===== src/rtl/seq_addsub_chunked_pkg.sv =====
// Shared types and sizing helpers for the chunked sequential adder/subtractor.
// The optional zero flag is enabled with SEQ_ADDSUB_ZERO_FLAG_EN.
package seq_addsub_pkg;

  typedef enum logic [1:0] {
    IDLE = 2'd0,
    RUN  = 2'd1,
    DONE = 2'd2
  } state_t;

  // Number of chunk steps per operation.
  function automatic int calc_n(input int width, input int chunk);
    return width / chunk;
  endfunction

  // Step counter width; never below one bit so N=1 still has a counter.
  function automatic int calc_cnt_w(input int width, input int chunk);
    int n;
    n = width / chunk;
    return (n > 1) ? $clog2(n) : 1;
  endfunction

endpackage


===== src/rtl/seq_addsub_chunked_if.sv =====
// Request/response bundle for seq_addsub_chunked; carries the zero flag only
// when SEQ_ADDSUB_ZERO_FLAG_EN is defined.
interface seq_addsub_chunked_if #(
  parameter int WIDTH = 16
);
  // Handshake: start is honoured only while idle or in the done cycle; operands
  // and cin are captured on that edge. busy is high for the whole run, done
  // pulses for one cycle, and s/cout/ovf stay valid until the next done.
  logic             start;
  logic             sub;
  logic [WIDTH-1:0] a;
  logic [WIDTH-1:0] b;
  logic             cin;
  logic             busy;
  logic             done;
  logic [WIDTH-1:0] s;
  logic             cout;
  logic             ovf;
`ifdef SEQ_ADDSUB_ZERO_FLAG_EN
  logic             zero;

  modport master (output start, sub, a, b, cin,
                  input  busy, done, s, cout, ovf, zero);
  modport slave  (input  start, sub, a, b, cin,
                  output busy, done, s, cout, ovf, zero);
`else
  modport master (output start, sub, a, b, cin,
                  input  busy, done, s, cout, ovf);
  modport slave  (input  start, sub, a, b, cin,
                  output busy, done, s, cout, ovf);
`endif
endinterface


===== src/rtl/seq_addsub_chunked_rca_chunk.sv =====
// Combinational W-bit ripple-carry slice used for one chunk per cycle.
module rca_chunk #(
  parameter int W = 4
) (
  input  logic [W-1:0] a,
  input  logic [W-1:0] b,
  input  logic         cin,
  output logic [W-1:0] s,
  output logic         cout
);

  logic c;

  always_comb begin
    s = '0;
    c = cin;
    for (int i = 0; i < W; i++) begin
      s[i] = a[i] ^ b[i] ^ c;
      c    = (a[i] & b[i]) | (c & (a[i] ^ b[i]));
    end
    cout = c;
  end

endmodule


===== src/rtl/seq_addsub_chunked.sv =====
// Multi-cycle adder/subtractor, CHUNK bits per clock with a registered carry.
// Define SEQ_ADDSUB_ZERO_FLAG_EN to add the registered zero-result flag.
module seq_addsub_chunked
  import seq_addsub_pkg::*;
#(
  parameter int WIDTH = 16,
  parameter int CHUNK = 4
) (
  input  logic                clk,
  input  logic                rst,
  seq_addsub_chunked_if.slave bus,
  output state_t              state_dbg
);

  localparam int N  = calc_n(WIDTH, CHUNK);
  localparam int CW = calc_cnt_w(WIDTH, CHUNK);

  if ((CHUNK < 1) || (WIDTH % CHUNK != 0)) begin : g_bad_chunk
    $error("seq_addsub_chunked: WIDTH must be a multiple of CHUNK");
  end

  state_t           state, state_nxt;
  logic [WIDTH-1:0] op_a, op_b, work, sum_full;
  logic             carry;
  logic [CW-1:0]    count;
  logic [CHUNK-1:0] chunk_a, chunk_b, chunk_s;
  logic             chunk_c;
  logic             accept, last;
  logic [WIDTH-1:0] s_q;
  logic             cout_q, ovf_q;

  assign accept    = bus.start && ((state == IDLE) || (state == DONE));
  assign last      = (state == RUN) && (count == CW'(N - 1));
  assign state_dbg = state;

  assign chunk_a = op_a[int'(count)*CHUNK +: CHUNK];
  assign chunk_b = op_b[int'(count)*CHUNK +: CHUNK];

  rca_chunk #(.W(CHUNK)) u_rca (
    .a    (chunk_a),
    .b    (chunk_b),
    .cin  (carry),
    .s    (chunk_s),
    .cout (chunk_c)
  );

  // Working value with the current chunk merged in; complete on the last step.
  always_comb begin
    sum_full = work;
    sum_full[int'(count)*CHUNK +: CHUNK] = chunk_s;
  end

  always_ff @(posedge clk) begin
    if (rst) state <= IDLE;
    else     state <= state_nxt;
  end

  always_comb begin
    state_nxt = state;
    case (state)
      IDLE:    if (bus.start) state_nxt = RUN;
      RUN:     if (last)      state_nxt = DONE;
      DONE:    state_nxt = bus.start ? RUN : IDLE;
      default: state_nxt = IDLE;
    endcase
  end

  always_comb begin
    bus.busy = (state == RUN);
    bus.done = (state == DONE);
  end

  // Subtraction runs as a + ~b + ~borrow, so cout=1 means no borrow.
  always_ff @(posedge clk) begin
    if (rst) begin
      op_a   <= '0;
      op_b   <= '0;
      work   <= '0;
      carry  <= 1'b0;
      count  <= '0;
      s_q    <= '0;
      cout_q <= 1'b0;
      ovf_q  <= 1'b0;
    end else if (accept) begin
      op_a  <= bus.a;
      op_b  <= bus.sub ? ~bus.b : bus.b;
      carry <= bus.sub ? ~bus.cin : bus.cin;
      count <= '0;
    end else if (state == RUN) begin
      work  <= sum_full;
      carry <= chunk_c;
      count <= count + 1'b1;
      if (last) begin
        s_q    <= sum_full;
        cout_q <= chunk_c;
        ovf_q  <= (op_a[WIDTH-1] == op_b[WIDTH-1]) &&
                  (sum_full[WIDTH-1] != op_a[WIDTH-1]);
      end
    end
  end

  assign bus.s    = s_q;
  assign bus.cout = cout_q;
  assign bus.ovf  = ovf_q;

`ifdef SEQ_ADDSUB_ZERO_FLAG_EN
  logic zero_q;

  always_ff @(posedge clk) begin
    if (rst)       zero_q <= 1'b0;
    else if (last) zero_q <= (sum_full == '0);
  end

  assign bus.zero = zero_q;
`endif

endmodule


===== src/flat_wrapper.sv =====
// flat-port wrapper written by rule: the top's interface ports become plain ports
module seq_addsub_chunked_flat import seq_addsub_pkg::*;
#(
  parameter int WIDTH = 16,
  parameter int CHUNK = 4
)
  (clk, rst, state_dbg, bus_start, bus_sub, bus_a, bus_b, bus_cin, bus_busy, bus_done, bus_s, bus_cout, bus_ovf);
  seq_addsub_chunked_if #(.WIDTH(WIDTH)) bus_i ();
  input  logic clk;
  input  logic rst;
  output state_t state_dbg;
  input wire logic [$bits(bus_i.start)-1:0] bus_start;
  input wire logic [$bits(bus_i.sub)-1:0] bus_sub;
  input wire logic [$bits(bus_i.a)-1:0] bus_a;
  input wire logic [$bits(bus_i.b)-1:0] bus_b;
  input wire logic [$bits(bus_i.cin)-1:0] bus_cin;
  output wire logic [$bits(bus_i.busy)-1:0] bus_busy;
  output wire logic [$bits(bus_i.done)-1:0] bus_done;
  output wire logic [$bits(bus_i.s)-1:0] bus_s;
  output wire logic [$bits(bus_i.cout)-1:0] bus_cout;
  output wire logic [$bits(bus_i.ovf)-1:0] bus_ovf;
  assign bus_i.start = bus_start;
  assign bus_i.sub = bus_sub;
  assign bus_i.a = bus_a;
  assign bus_i.b = bus_b;
  assign bus_i.cin = bus_cin;
  assign bus_busy = bus_i.busy;
  assign bus_done = bus_i.done;
  assign bus_s = bus_i.s;
  assign bus_cout = bus_i.cout;
  assign bus_ovf = bus_i.ovf;
  seq_addsub_chunked #(.WIDTH(WIDTH), .CHUNK(CHUNK)) u_core (.clk(clk), .rst(rst), .bus(bus_i), .state_dbg(state_dbg));
endmodule

===== config.mk =====
export PLATFORM = asap7
export DESIGN_NAME = seq_addsub_chunked_flat
export DESIGN_NICKNAME = d
export VERILOG_FILES = /design/src/rtl/seq_addsub_chunked_pkg.sv /design/src/rtl/seq_addsub_chunked_if.sv /design/src/rtl/seq_addsub_chunked_rca_chunk.sv /design/src/rtl/seq_addsub_chunked.sv /design/src/flat_wrapper.sv
export SDC_FILE = /design/constraint.sdc
export NUM_CORES = 1
export LEC_CHECK = 0
export ABC_AREA = 1
export BUFFER_PORTS_ARGS = -buffer_cell BUFx4_ASAP7_75t_R
export CORE_MARGIN = 0.5
export CORE_UTILIZATION = 45
export CORNER = BC
export DETAILED_ROUTE_END_ITERATION = 16
export PLACE_DENSITY_LB_ADDON = 0.08
export SETUP_SLACK_MARGIN = 15.0
export SLEW_MARGIN = 15
export SYNTH_ARGS = -nofsm -noshare
export SYNTH_HDL_FRONTEND = slang
export SYNTH_SLANG_ARGS = --single-unit

===== constraint.sdc =====
# times in ps, capacitances in fF
create_clock -name clk -period 470 [get_ports clk]
set_clock_uncertainty 10 [all_clocks]
set_input_delay 47 -clock clk [delete_from_list [all_inputs] [get_ports clk]]
set_output_delay 47 -clock clk [all_outputs]
set_load 3 [all_outputs]

==> results of run 1 <==
## area by class of cell
| class | count | area [µm²] |
|---|---|---|
| clock buffer | 15 | 1.76 |
| multi-input combinational | 236 | 26.5 |
| fill | 604 | 52.5 |
| tap | 78 | 2.27 |
| inverter | 65 | 2.93 |
| timing repair buffer | 61 | 6.18 |
| sequential | 68 | 19.8 |
## state kept, by name, indices dropped and copies added (netlist names)
name,cells
u_core.count,2
u_core.op_b,16
u_core.bus.ovf,1
u_core.bus.cout,1
u_core.carry,1
u_core.bus.s,16
u_core.work,13
u_core.state_dbg,2
u_core.op_a,16
## cells in the mapped netlist, drive strengths merged
cell type,n,area share
OAI21,6,0.014
NOR2,31,0.055
INV,65,0.057
AOI21,32,0.072
AO22,16,0.041
XOR2,16,0.050
OA21,65,0.13
DFFHQN,68,0.38
NAND2,10,0.018
XNOR2,1,0.0031
FA,4,0.016
AND2,4,0.0068
BUF,29,0.047
NAND3,1,0.0031
AND3,3,0.0051
AOI211,13,0.044
OR2,8,0.014
AO21,26,0.044
## per-stage QoR
step	setup WS [ps]	utilization
detailed placement	87.3	0.515
floorplan	118	-
finish	90.2	0.531
CTS	88.3	0.531
global route	75.7	0.531
global placement	92.7	0.515
## worst paths after layout
kind / cells past startpoint / endpoint / start
min: 3 / u_core.op_a[9] / bus_a[9]
max: 14 / u_core.bus.ovf / u_core.count[0]
max reg2reg: 14 / u_core.bus.ovf / u_core.count[0]
min reg2reg: 1 / u_core.bus.s[14] / u_core.bus.s[14]
## tightest hold or removal path: cells and delay by family
family	cells	cell delay, ps
compound gates	2	27
buf+inv	1	15
## placed cells by master, fill, tap and decap left out
cell type   n
AO22x1     16
AOI21x1    32
AOI211x1   13
BUFx12      2
OA21x2     65
NOR2x1     29
AO21x1     26
XOR2x2     16
NOR2x2      2
BUFx4f      2
BUFx2       2
NAND2x1     9
XNOR2x2     1
INVx3       1
NAND2x2     1
FAx1        4
OR2x2       8
DFFHQNx1   68
OAI21x1     6
BUFx4      67
NAND3x1     1
AND2x2      4
INVx1      60
AND3x1      3
INVx2       4
BUFx3       3
## power by group through the flow
| stage | Sequential [mW] | Combinational (mW) | Clock (mW) |
|---|---|---|---|
| 4_1_cts | 0.243 | 0.119 | 0.167 |
| 6_report | 0.243 | 0.118 | 0.165 |
| 2_1_floorplan | 0.249 | 0.100 | 0 |
| 3_3_place_gp | 0.250 | 0.118 | 0 |
| 3_5_place_dp | 0.250 | 0.119 | 0 |
| 5_1_grt | 0.243 | 0.124 | 0.173 |
## layer usage
layer | up-vias | global-route usage | wire (µm)
M4 | 39 | 0.0224 | 50
M3 | 123 | 0.171 | 437
M5 | 0 | 0.0334 | 31
M1 | 1371 | - | -
M7 | - | 0 | 0
M6 | 0 | 0 | 0
M2 | 1758 | 0.184 | 372
## kinds of logic after synthesis
family          Yosys count  synth area share
flops                    68             0.384
fa+ha+maj                 4            0.0158
xor+xnor                 17            0.0528
simple gates             57             0.101
buf+inv                  94             0.104
compound gates          158             0.343
==> results.sh, run 1 <==
export IMPL_power_density_mw_per_mm2=8830
export IMPL_gp_congestion=0.520
export IMPL_max_cap_viol_count=0
export IMPL_path_delay_family="adder cells"
export IMPL_crit_type="reg -> reg"
export IMPL_status="complete, no violations"
export IMPL_yosysUniqueCellTypes=25
export IMPL_cts_tree="built"
export IMPL_holdBufCountCts=0
export IMPL_yosysSeqAreaShare=0.384
export IMPL_numCtsBuffers=9
export IMPL_clk_pin_slew_worst_paths_ps=16
export IMPL_fin_setup_tns_ps=0
export IMPL_drt_pre_antenna_iters=2
export IMPL_final_cells=523
export IMPL_cts_path_max_buffers=2
export IMPL_rows=39
export IMPL_grt_max_degree=40
export IMPL_power_mw=0.525
export IMPL_min_period_ps=380
export IMPL_die_w_um=11.7
export IMPL_p_seq_frac=0.462
export IMPL_die_y_um=11.7
export IMPL_diodes=0
export IMPL_clock_latency_ps=46
export IMPL_cpPeakStageDelay_ps=58
export IMPL_worst_ep_required_time_ps=497
export IMPL_core_area_um2=112
export IMPL_peakVddDrop_mv=2.78
export IMPL_hold_path_class="in -> reg"
export IMPL_p_clk_frac=0.313
export IMPL_drtAntennaViolNets=0
export IMPL_crit_fanout=20
export IMPL_syn_avg_cell_area_um2=0.130
export IMPL_initial_utilization=0.461
export IMPL_numClockSinks=68
export IMPL_pin_count=59
export IMPL_dp_cells=508
export IMPL_dieArea_um2=137
export IMPL_overflow=0
export IMPL_synth_seq_cells=68
export IMPL_drt_total_wl_um=890
export IMPL_fin_crit_sh=0.808
export IMPL_arrival_ps=406
export IMPL_h_tree_depth=3
export IMPL_worst_pin_slew_ps=141
export IMPL_drc=0
export IMPL_fin_nets=482
export IMPL_post_cts_resized=0
export IMPL_setup_viol=0
export IMPL_place_hpwl_um=616
export IMPL_rsz0062_at_grt="no"
export IMPL_syn_inst=398
export IMPL_holdWs_ps=20.9
export IMPL_intPower_mw=0.380
export IMPL_grt_pass1_wl_um=1460
export IMPL_maxSlewHeadroom=0.560
export IMPL_area_delta_synth_final_pct=15.1
export IMPL_grt_pass1_vias=3278
export IMPL_netlist_area_um2=51.7
export IMPL_pwr_share_comb=0.225
export IMPL_hold_viol=0
export IMPL_fin_area_um2=59.5
export IMPL_worstPathCellList="AND2x2 > AO22x1 > OR2x2 > FAx1 > INVx1 > FAx1 > INVx1 > FAx1 > INVx1 > FAx1 > INVx1 > OAI21x1 > AOI21x1 > AOI21x1"
export IMPL_r2r_slack_ps=90
export IMPL_routedWlPerCell_um=1.70
export IMPL_drt_vias_per_instance=6.29
export IMPL_drtIter0Drc=46
export IMPL_yosysWarnings=1
export IMPL_power_leakage_nw=35.6
export IMPL_timing_fmax_mhz=2630
export IMPL_slowest_stage="DFFHQNx1"
export IMPL_crit_path_start_kind="flop"
export IMPL_end_kind="flop"
export IMPL_synth_nets=439
export IMPL_grtUsageTotal=0.0840
export IMPL_slew_violations=0
export IMPL_power_switching_mw=0.145
export IMPL_vias=3291
export IMPL_cts_root_buf="BUFx4"
export IMPL_crit_buf_inv=4
export IMPL_switching_share=0.276
export IMPL_port_buffers=58
export IMPL_postPlaceCellArea_um2=57.7
export IMPL_postCtsSetupRepairBufs=0
export IMPL_drive_gt1_frac=0.400
No activity file was read; power rests on OpenSTA's default activity.
==> run 2, diff against run 1 <==
- ABC_AREA: 1 -> 0
- clock period: 470 -> 322 ps (I/O delays scaled with it)
==> results.sh, run 2 <==
export IMPL_status="complete, no violations"
export IMPL_switching_share=0.266
export IMPL_hold_path_class="in -> reg"
export IMPL_grt_pass1_wl_um=1300
export IMPL_synth_ff_type="DFFHQNx1"
export IMPL_cts_root_buf="BUFx2"
export IMPL_die_y_um=11.3
export IMPL_area_delta_synth_final_pct=19.7
export IMPL_initial_utilization=0.465
export IMPL_drive_gt1_frac=0.468
export IMPL_numClockSinks=67
export IMPL_power_switching_mw=0.198
export IMPL_pin_count=59
export IMPL_yosysUniqueCellTypes=29
export IMPL_drc=0
export IMPL_netlist_area_um2=47.4
export IMPL_drt_pre_antenna_iters=4
export IMPL_fin_setup_tns_ps=0
export IMPL_yosysMostFrequentCell="DFFHQNx1"
export IMPL_drtAntennaViolNets=0
export IMPL_synth_seq_cells=67
export IMPL_mostFrequentLayoutCells="DFFHQNx1, BUFx4, OA211x2, INVx1, NAND2x1"
export IMPL_place_worst_setup_slack_ps=-14.5
export IMPL_crit_buf_inv=5
export IMPL_die_w_um=11.3
export IMPL_startpoint="u_core.count[1]"
export IMPL_drtIter0Drc=74
export IMPL_path_delay_family="buffers and inverters"
export IMPL_setup_viol=0
export IMPL_power_density_mw_per_mm2=13100
export IMPL_crit_fanout=16
export IMPL_numCtsBuffers=9
export IMPL_hold_viol=0
export IMPL_peakVddDrop_mv=5.12
export IMPL_port_buffers=58
export IMPL_holdWs_ps=11.0
export IMPL_vias=3091
export IMPL_yosysWarnings=1
export IMPL_arrival_ps=355
export IMPL_cts_path_max_buffers=2
export IMPL_dieArea_um2=127
export IMPL_grtUsageTotal=0.0801
export IMPL_grt_pass1_vias=2955
export IMPL_min_period_ps=319
export IMPL_p_seq_frac=0.468
export IMPL_worst_ep_required_time_ps=358
export IMPL_core_area_um2=102
export IMPL_cts_tree="built"
export IMPL_end_kind="flop"
export IMPL_synth_area_leaders="DFFHQNx1, OA211x2, NAND2x1, AO21x1, XOR2x2"
export IMPL_gp_congestion=0.536
export IMPL_cpPeakStageDelay_ps=48
export IMPL_rsz0062_at_grt="yes"
export IMPL_hold_start="rst"
export IMPL_pwr_share_comb=0.189
export IMPL_drt_vias_per_instance=6.22
export IMPL_netlist_top_cells_count="DFFHQNx1, OA211x2, INVx1, NAND2x1, AO21x1"
export IMPL_slowest_stage="DFFHQNx1"
export IMPL_drt_total_wl_um=778
export IMPL_setup_slack_ps=2.52
export IMPL_crit_path_start_kind="flop"
export IMPL_crit_type="reg -> reg"
export IMPL_async_reset_ff_frac=0
export IMPL_worstPathCellList="BUFx6f > BUFx3 > NAND2x1 > OA211x2 > AO21x1 > FAx1 > INVx1 > FAx1 > INVx1 > FAx1 > BUFx3 > OR5x1 > AND3x1"
export IMPL_power_leakage_nw=37.6
export IMPL_overflow=0
export IMPL_postLayoutCoreUtil=0.556
export IMPL_fin_nets=459
export IMPL_p_clk_frac=0.344
export IMPL_mostFrequentLayoutCell="DFFHQNx1"
export IMPL_slew_violations=0
export IMPL_clock_latency_ps=46
export IMPL_fin_crit_sh=0.992
export IMPL_h_tree_depth=3
export IMPL_routedWlPerCell_um=1.57
export IMPL_clk_pin_slew_worst_paths_ps=27
export IMPL_reg2reg_from="u_core.count[1]"
export IMPL_maxSlewHeadroom=0.722
export IMPL_syn_inst=355
export IMPL_syn_avg_cell_area_um2=0.134
export IMPL_cpMostUsedCell="FAx1"
export IMPL_timing_fmax_mhz=3130
export IMPL_yosysSeqAreaShare=0.412
export IMPL_grt_max_degree=29
export IMPL_diodes=0
export IMPL_intPower_mw=0.547
export IMPL_synth_top_area_share=0.412
export IMPL_rows=37
export IMPL_worst_pin_slew_ps=89.0
export IMPL_synth_nets=396
export IMPL_place_hpwl_um=574
export IMPL_fill_cells=580
export IMPL_synth_largest_area_cell="DFFHQNx1"
export IMPL_max_cap_viol_count=0
run 2: cell count changes after synthesis, moves of 16 or more:
cell,change
NAND2x1,+24
OA21x2,-61
AO22x1,-16
NOR2x1,-19
OA211x2,+49
INVx1,-16
run 2: repair_timing:
item	4_1_cts	5_1_grt
cloned	0	1
endpoints found under the hold margin	13	0
pin swaps	1	7
hold buffers	10	0
endpoints found under the setup margin	5	5
setup buffers	3	0
resized for setup	0	0
run 2: cell type report:
type | instances | area (µm²) | share of cell area
clock inverter | 3 | 0.277 | 0.00488
sequential | 67 | 19.5 | 0.344
timing repair buffer | 81 | 7.89 | 0.139
multi-input combinational | 210 | 22.9 | 0.404
clock buffer | 13 | 1.68 | 0.0296
tap | 74 | 2.16 | 0.0380
inverter | 49 | 2.29 | 0.0404
run 2: path summary, 6_finish.rpt:
kind	slack (ps)	cells after the start	endpoint
worst max-delay path	3	13	u_core.bus.ovf
worst min register to register	25	1	u_core.bus.s[6]
worst max register to register	3	13	u_core.bus.ovf
worst min-delay path	11	3	u_core.work[0]
run 2: power groups by stage:
stage               Clock, mW  Combinational, mW  Sequential (mW)
finish                  0.256              0.141            0.348
global route            0.269              0.147            0.350
CTS                     0.259              0.141            0.348
detailed placement          0              0.136            0.360
global placement            0              0.135            0.361
floorplan                   0              0.112            0.358
run 2: kinds of logic (layout without fill, tap and decap cells):
logic type               count (synthesis)  after routing  share of synthesized area
AO/OA/AOI/OAI                          107            107                      0.248
XOR/XNOR                                18             18                     0.0609
adder cells (fa/ha/maj)                  4              4                     0.0172
buffers and inverters                   78            146                      0.105
flip-flops                              67             67                      0.412
AND/OR/NAND/NOR                         81             81                      0.157
run 2: layer usage:
metal,share of wire,routed length (µm),track usage,vias up
M4,0.055,43,0.0278,32
M6,0,0,0,0
M7,0,0,0,-
M3,0.51,393,0.165,126
M5,0.023,18,0.0174,0
M1,-,-,-,1299
M2,0.41,322,0.178,1634
run 2: worst min-delay path: stages:
cell and delay (ps):
BUFx2 10, BUFx4 27, AOI211x1 10
run 2: stage by stage:
step	instance area, µm²	instances	power [mW]
after CTS	56.6	496	0.749
after detailed placement	53.7	467	0.496
after global placement	53.7	467	0.496
after global routing	56.7	497	0.766
after floorplan	47.6	355	0.469
final	56.7	497	0.745
==> run 3, diff against run 2 <==
- CTS_BUF_LIST: not set -> BUFx16f_ASAP7_75t_R
==> results.sh, run 3 (synthesis results as in run 2) <==
export IMPL_status="complete, no violations"
export IMPL_timing_fmax_mhz=3210
export IMPL_arrival_ps=333
export IMPL_r2r_slack_ps=10
export IMPL_path_delay_family="adder cells"
export IMPL_grt_pass1_wl_um=1320
export IMPL_final_cells=488
export IMPL_r2r_cells=14
export IMPL_crit_fanout=6
export IMPL_die_w_um=11.3
export IMPL_maxSlewHeadroom=0.715
export IMPL_worst_pin_slew_ps=91.2
export IMPL_drt_total_wl_um=785
export IMPL_port_buffers=58
export IMPL_mostFrequentLayoutCells="DFFHQNx1, BUFx4, OA211x2, INVx1, NAND2x1"
export IMPL_crit_type="reg -> reg"
export IMPL_setup_viol=0
export IMPL_clock_latency_ps=37
export IMPL_drtAntennaViolNets=0
export IMPL_fin_nets=450
export IMPL_dp_cells=467
export IMPL_h_tree_depth=3
export IMPL_gp_congestion=0.536
export IMPL_slowest_stage="DFFHQNx1"
export IMPL_numClockSinks=67
export IMPL_mostFrequentLayoutCell="DFFHQNx1"
export IMPL_fin_area_um2=57.8
export IMPL_slew_violations=0
export IMPL_drtIter0Drc=56
export IMPL_startpoint="u_core.count[1]"
export IMPL_hold_path_class="in -> reg"
export IMPL_die_y_um=11.3
export IMPL_end_kind="flop"
export IMPL_fin_crit_sh=0.968
export IMPL_holdBufCountCts=0
export IMPL_fin_setup_tns_ps=0
export IMPL_grt_pass1_vias=2930
export IMPL_overflow=0
export IMPL_cts_root_buf="BUFx16f"
export IMPL_routedWlPerCell_um=1.61
export IMPL_crit_buf_inv=5
export IMPL_endpoint="u_core.bus.ovf"
export IMPL_grt_max_degree=29
export IMPL_pin_count=59
export IMPL_cts_tree="built"
export IMPL_power_leakage_nw=39.4
export IMPL_reg2reg_from="u_core.count[1]"
export IMPL_min_period_ps=312
export IMPL_rows=37
export IMPL_cpPeakStageDelay_ps=43
export IMPL_place_hpwl_um=574
export IMPL_power_density_mw_per_mm2=16200
export IMPL_worstPathCellList="BUFx6f > NAND2x1 > OA211x2 > AO21x1 > FAx1 > INVx1 > FAx1 > INVx1 > FAx1 > INVx1 > FAx1 > BUFx3 > OR5x1 > AND3x1"
export IMPL_clk_pin_slew_worst_paths_ps=9
export IMPL_vias=3087
export IMPL_hold_viol=0
export IMPL_drive_gt1_frac=0.459
export IMPL_diodes=0
export IMPL_regToRegEndpoint="u_core.bus.ovf"
export IMPL_peakVddDrop_mv=7.83
export IMPL_path_depth=14
export IMPL_crit_path_start_kind="flop"
export IMPL_rsz0062_at_grt="yes"
export IMPL_drc=0
export IMPL_drt_pre_antenna_iters=4
export IMPL_dieArea_um2=127
export IMPL_worst_ep_required_time_ps=343
export IMPL_holdPathStages=2
export IMPL_max_cap_viol_count=0
export IMPL_area_delta_synth_final_pct=22.0
export IMPL_grtUsageTotal=0.0824
export IMPL_cpMostUsedCell="FAx1"
export IMPL_postPlaceCellArea_um2=53.7
export IMPL_drt_vias_per_instance=6.33
export IMPL_cts_path_max_buffers=2
export IMPL_numCtsBuffers=9
export IMPL_initial_utilization=0.465
export IMPL_core_area_um2=102
[run 3: worst min path at each step]
stage,startpoint,to,slack (ps)
6_report,rst,u_core.work[0],10
4_1_cts,bus_a[9],u_core.op_a[9],10
5_1_grt,bus_a[6],u_core.op_a[6],9
3_5_place_dp,u_core.bus.s[12],u_core.bus.s[12],26
3_3_place_gp,u_core.bus.s[14],u_core.bus.s[14],26
2_1_floorplan,u_core.bus.s[12],u_core.bus.s[12],25
[run 3: metal layers]
layer	GRT usage	wire [µm]	vias to the layer above
M7	0	0	-
M5	0.0334	26	0
M3	0.167	393	117
M4	0.0223	33	42
M6	0	0	0
M1	-	-	1281
M2	0.179	331	1647
[run 3: metrics by stage]
step	util	hold slack [ps]	worst slack, ps	power, mW
final	0.567	10.3	10.3	0.935
after global routing	0.567	8.85	-1.40	0.957
after CTS	0.566	9.60	5.92	0.939
after detailed placement	0.527	26.2	-14.5	0.496
after global placement	0.527	26.1	-6.95	0.496
after floorplan	-	25.1	-6.71	0.469
[run 3: timing repair]
action | CTS | global route
gates cloned | 1 | 0
endpoints found under the hold margin | 0 | 0
gates resized for setup | 2 | 0
setup endpoints to repair | 5 | 5
pin swaps | 5 | 2
setup buffers | 3 | 1
[run 3: report_power, final]
group	switching, mW	internal [mW]	leakage [nW]	total (mW)
Clock	0.154	0.290	3.57	0.444
Sequential	0.0133	0.340	10.9	0.353
Combinational	0.0632	0.0754	24.9	0.139
Total	0.230	0.705	39.4	0.935
[run 3: final cells by class]
class	count	area, µm²
tap	74	2.16
sequential	67	19.5
timing repair buffer	72	7.28
inverter	49	2.30
fill	576	44.1
clock inverter	6	0.452
multi-input combinational	210	22.9
clock buffer	10	3.21
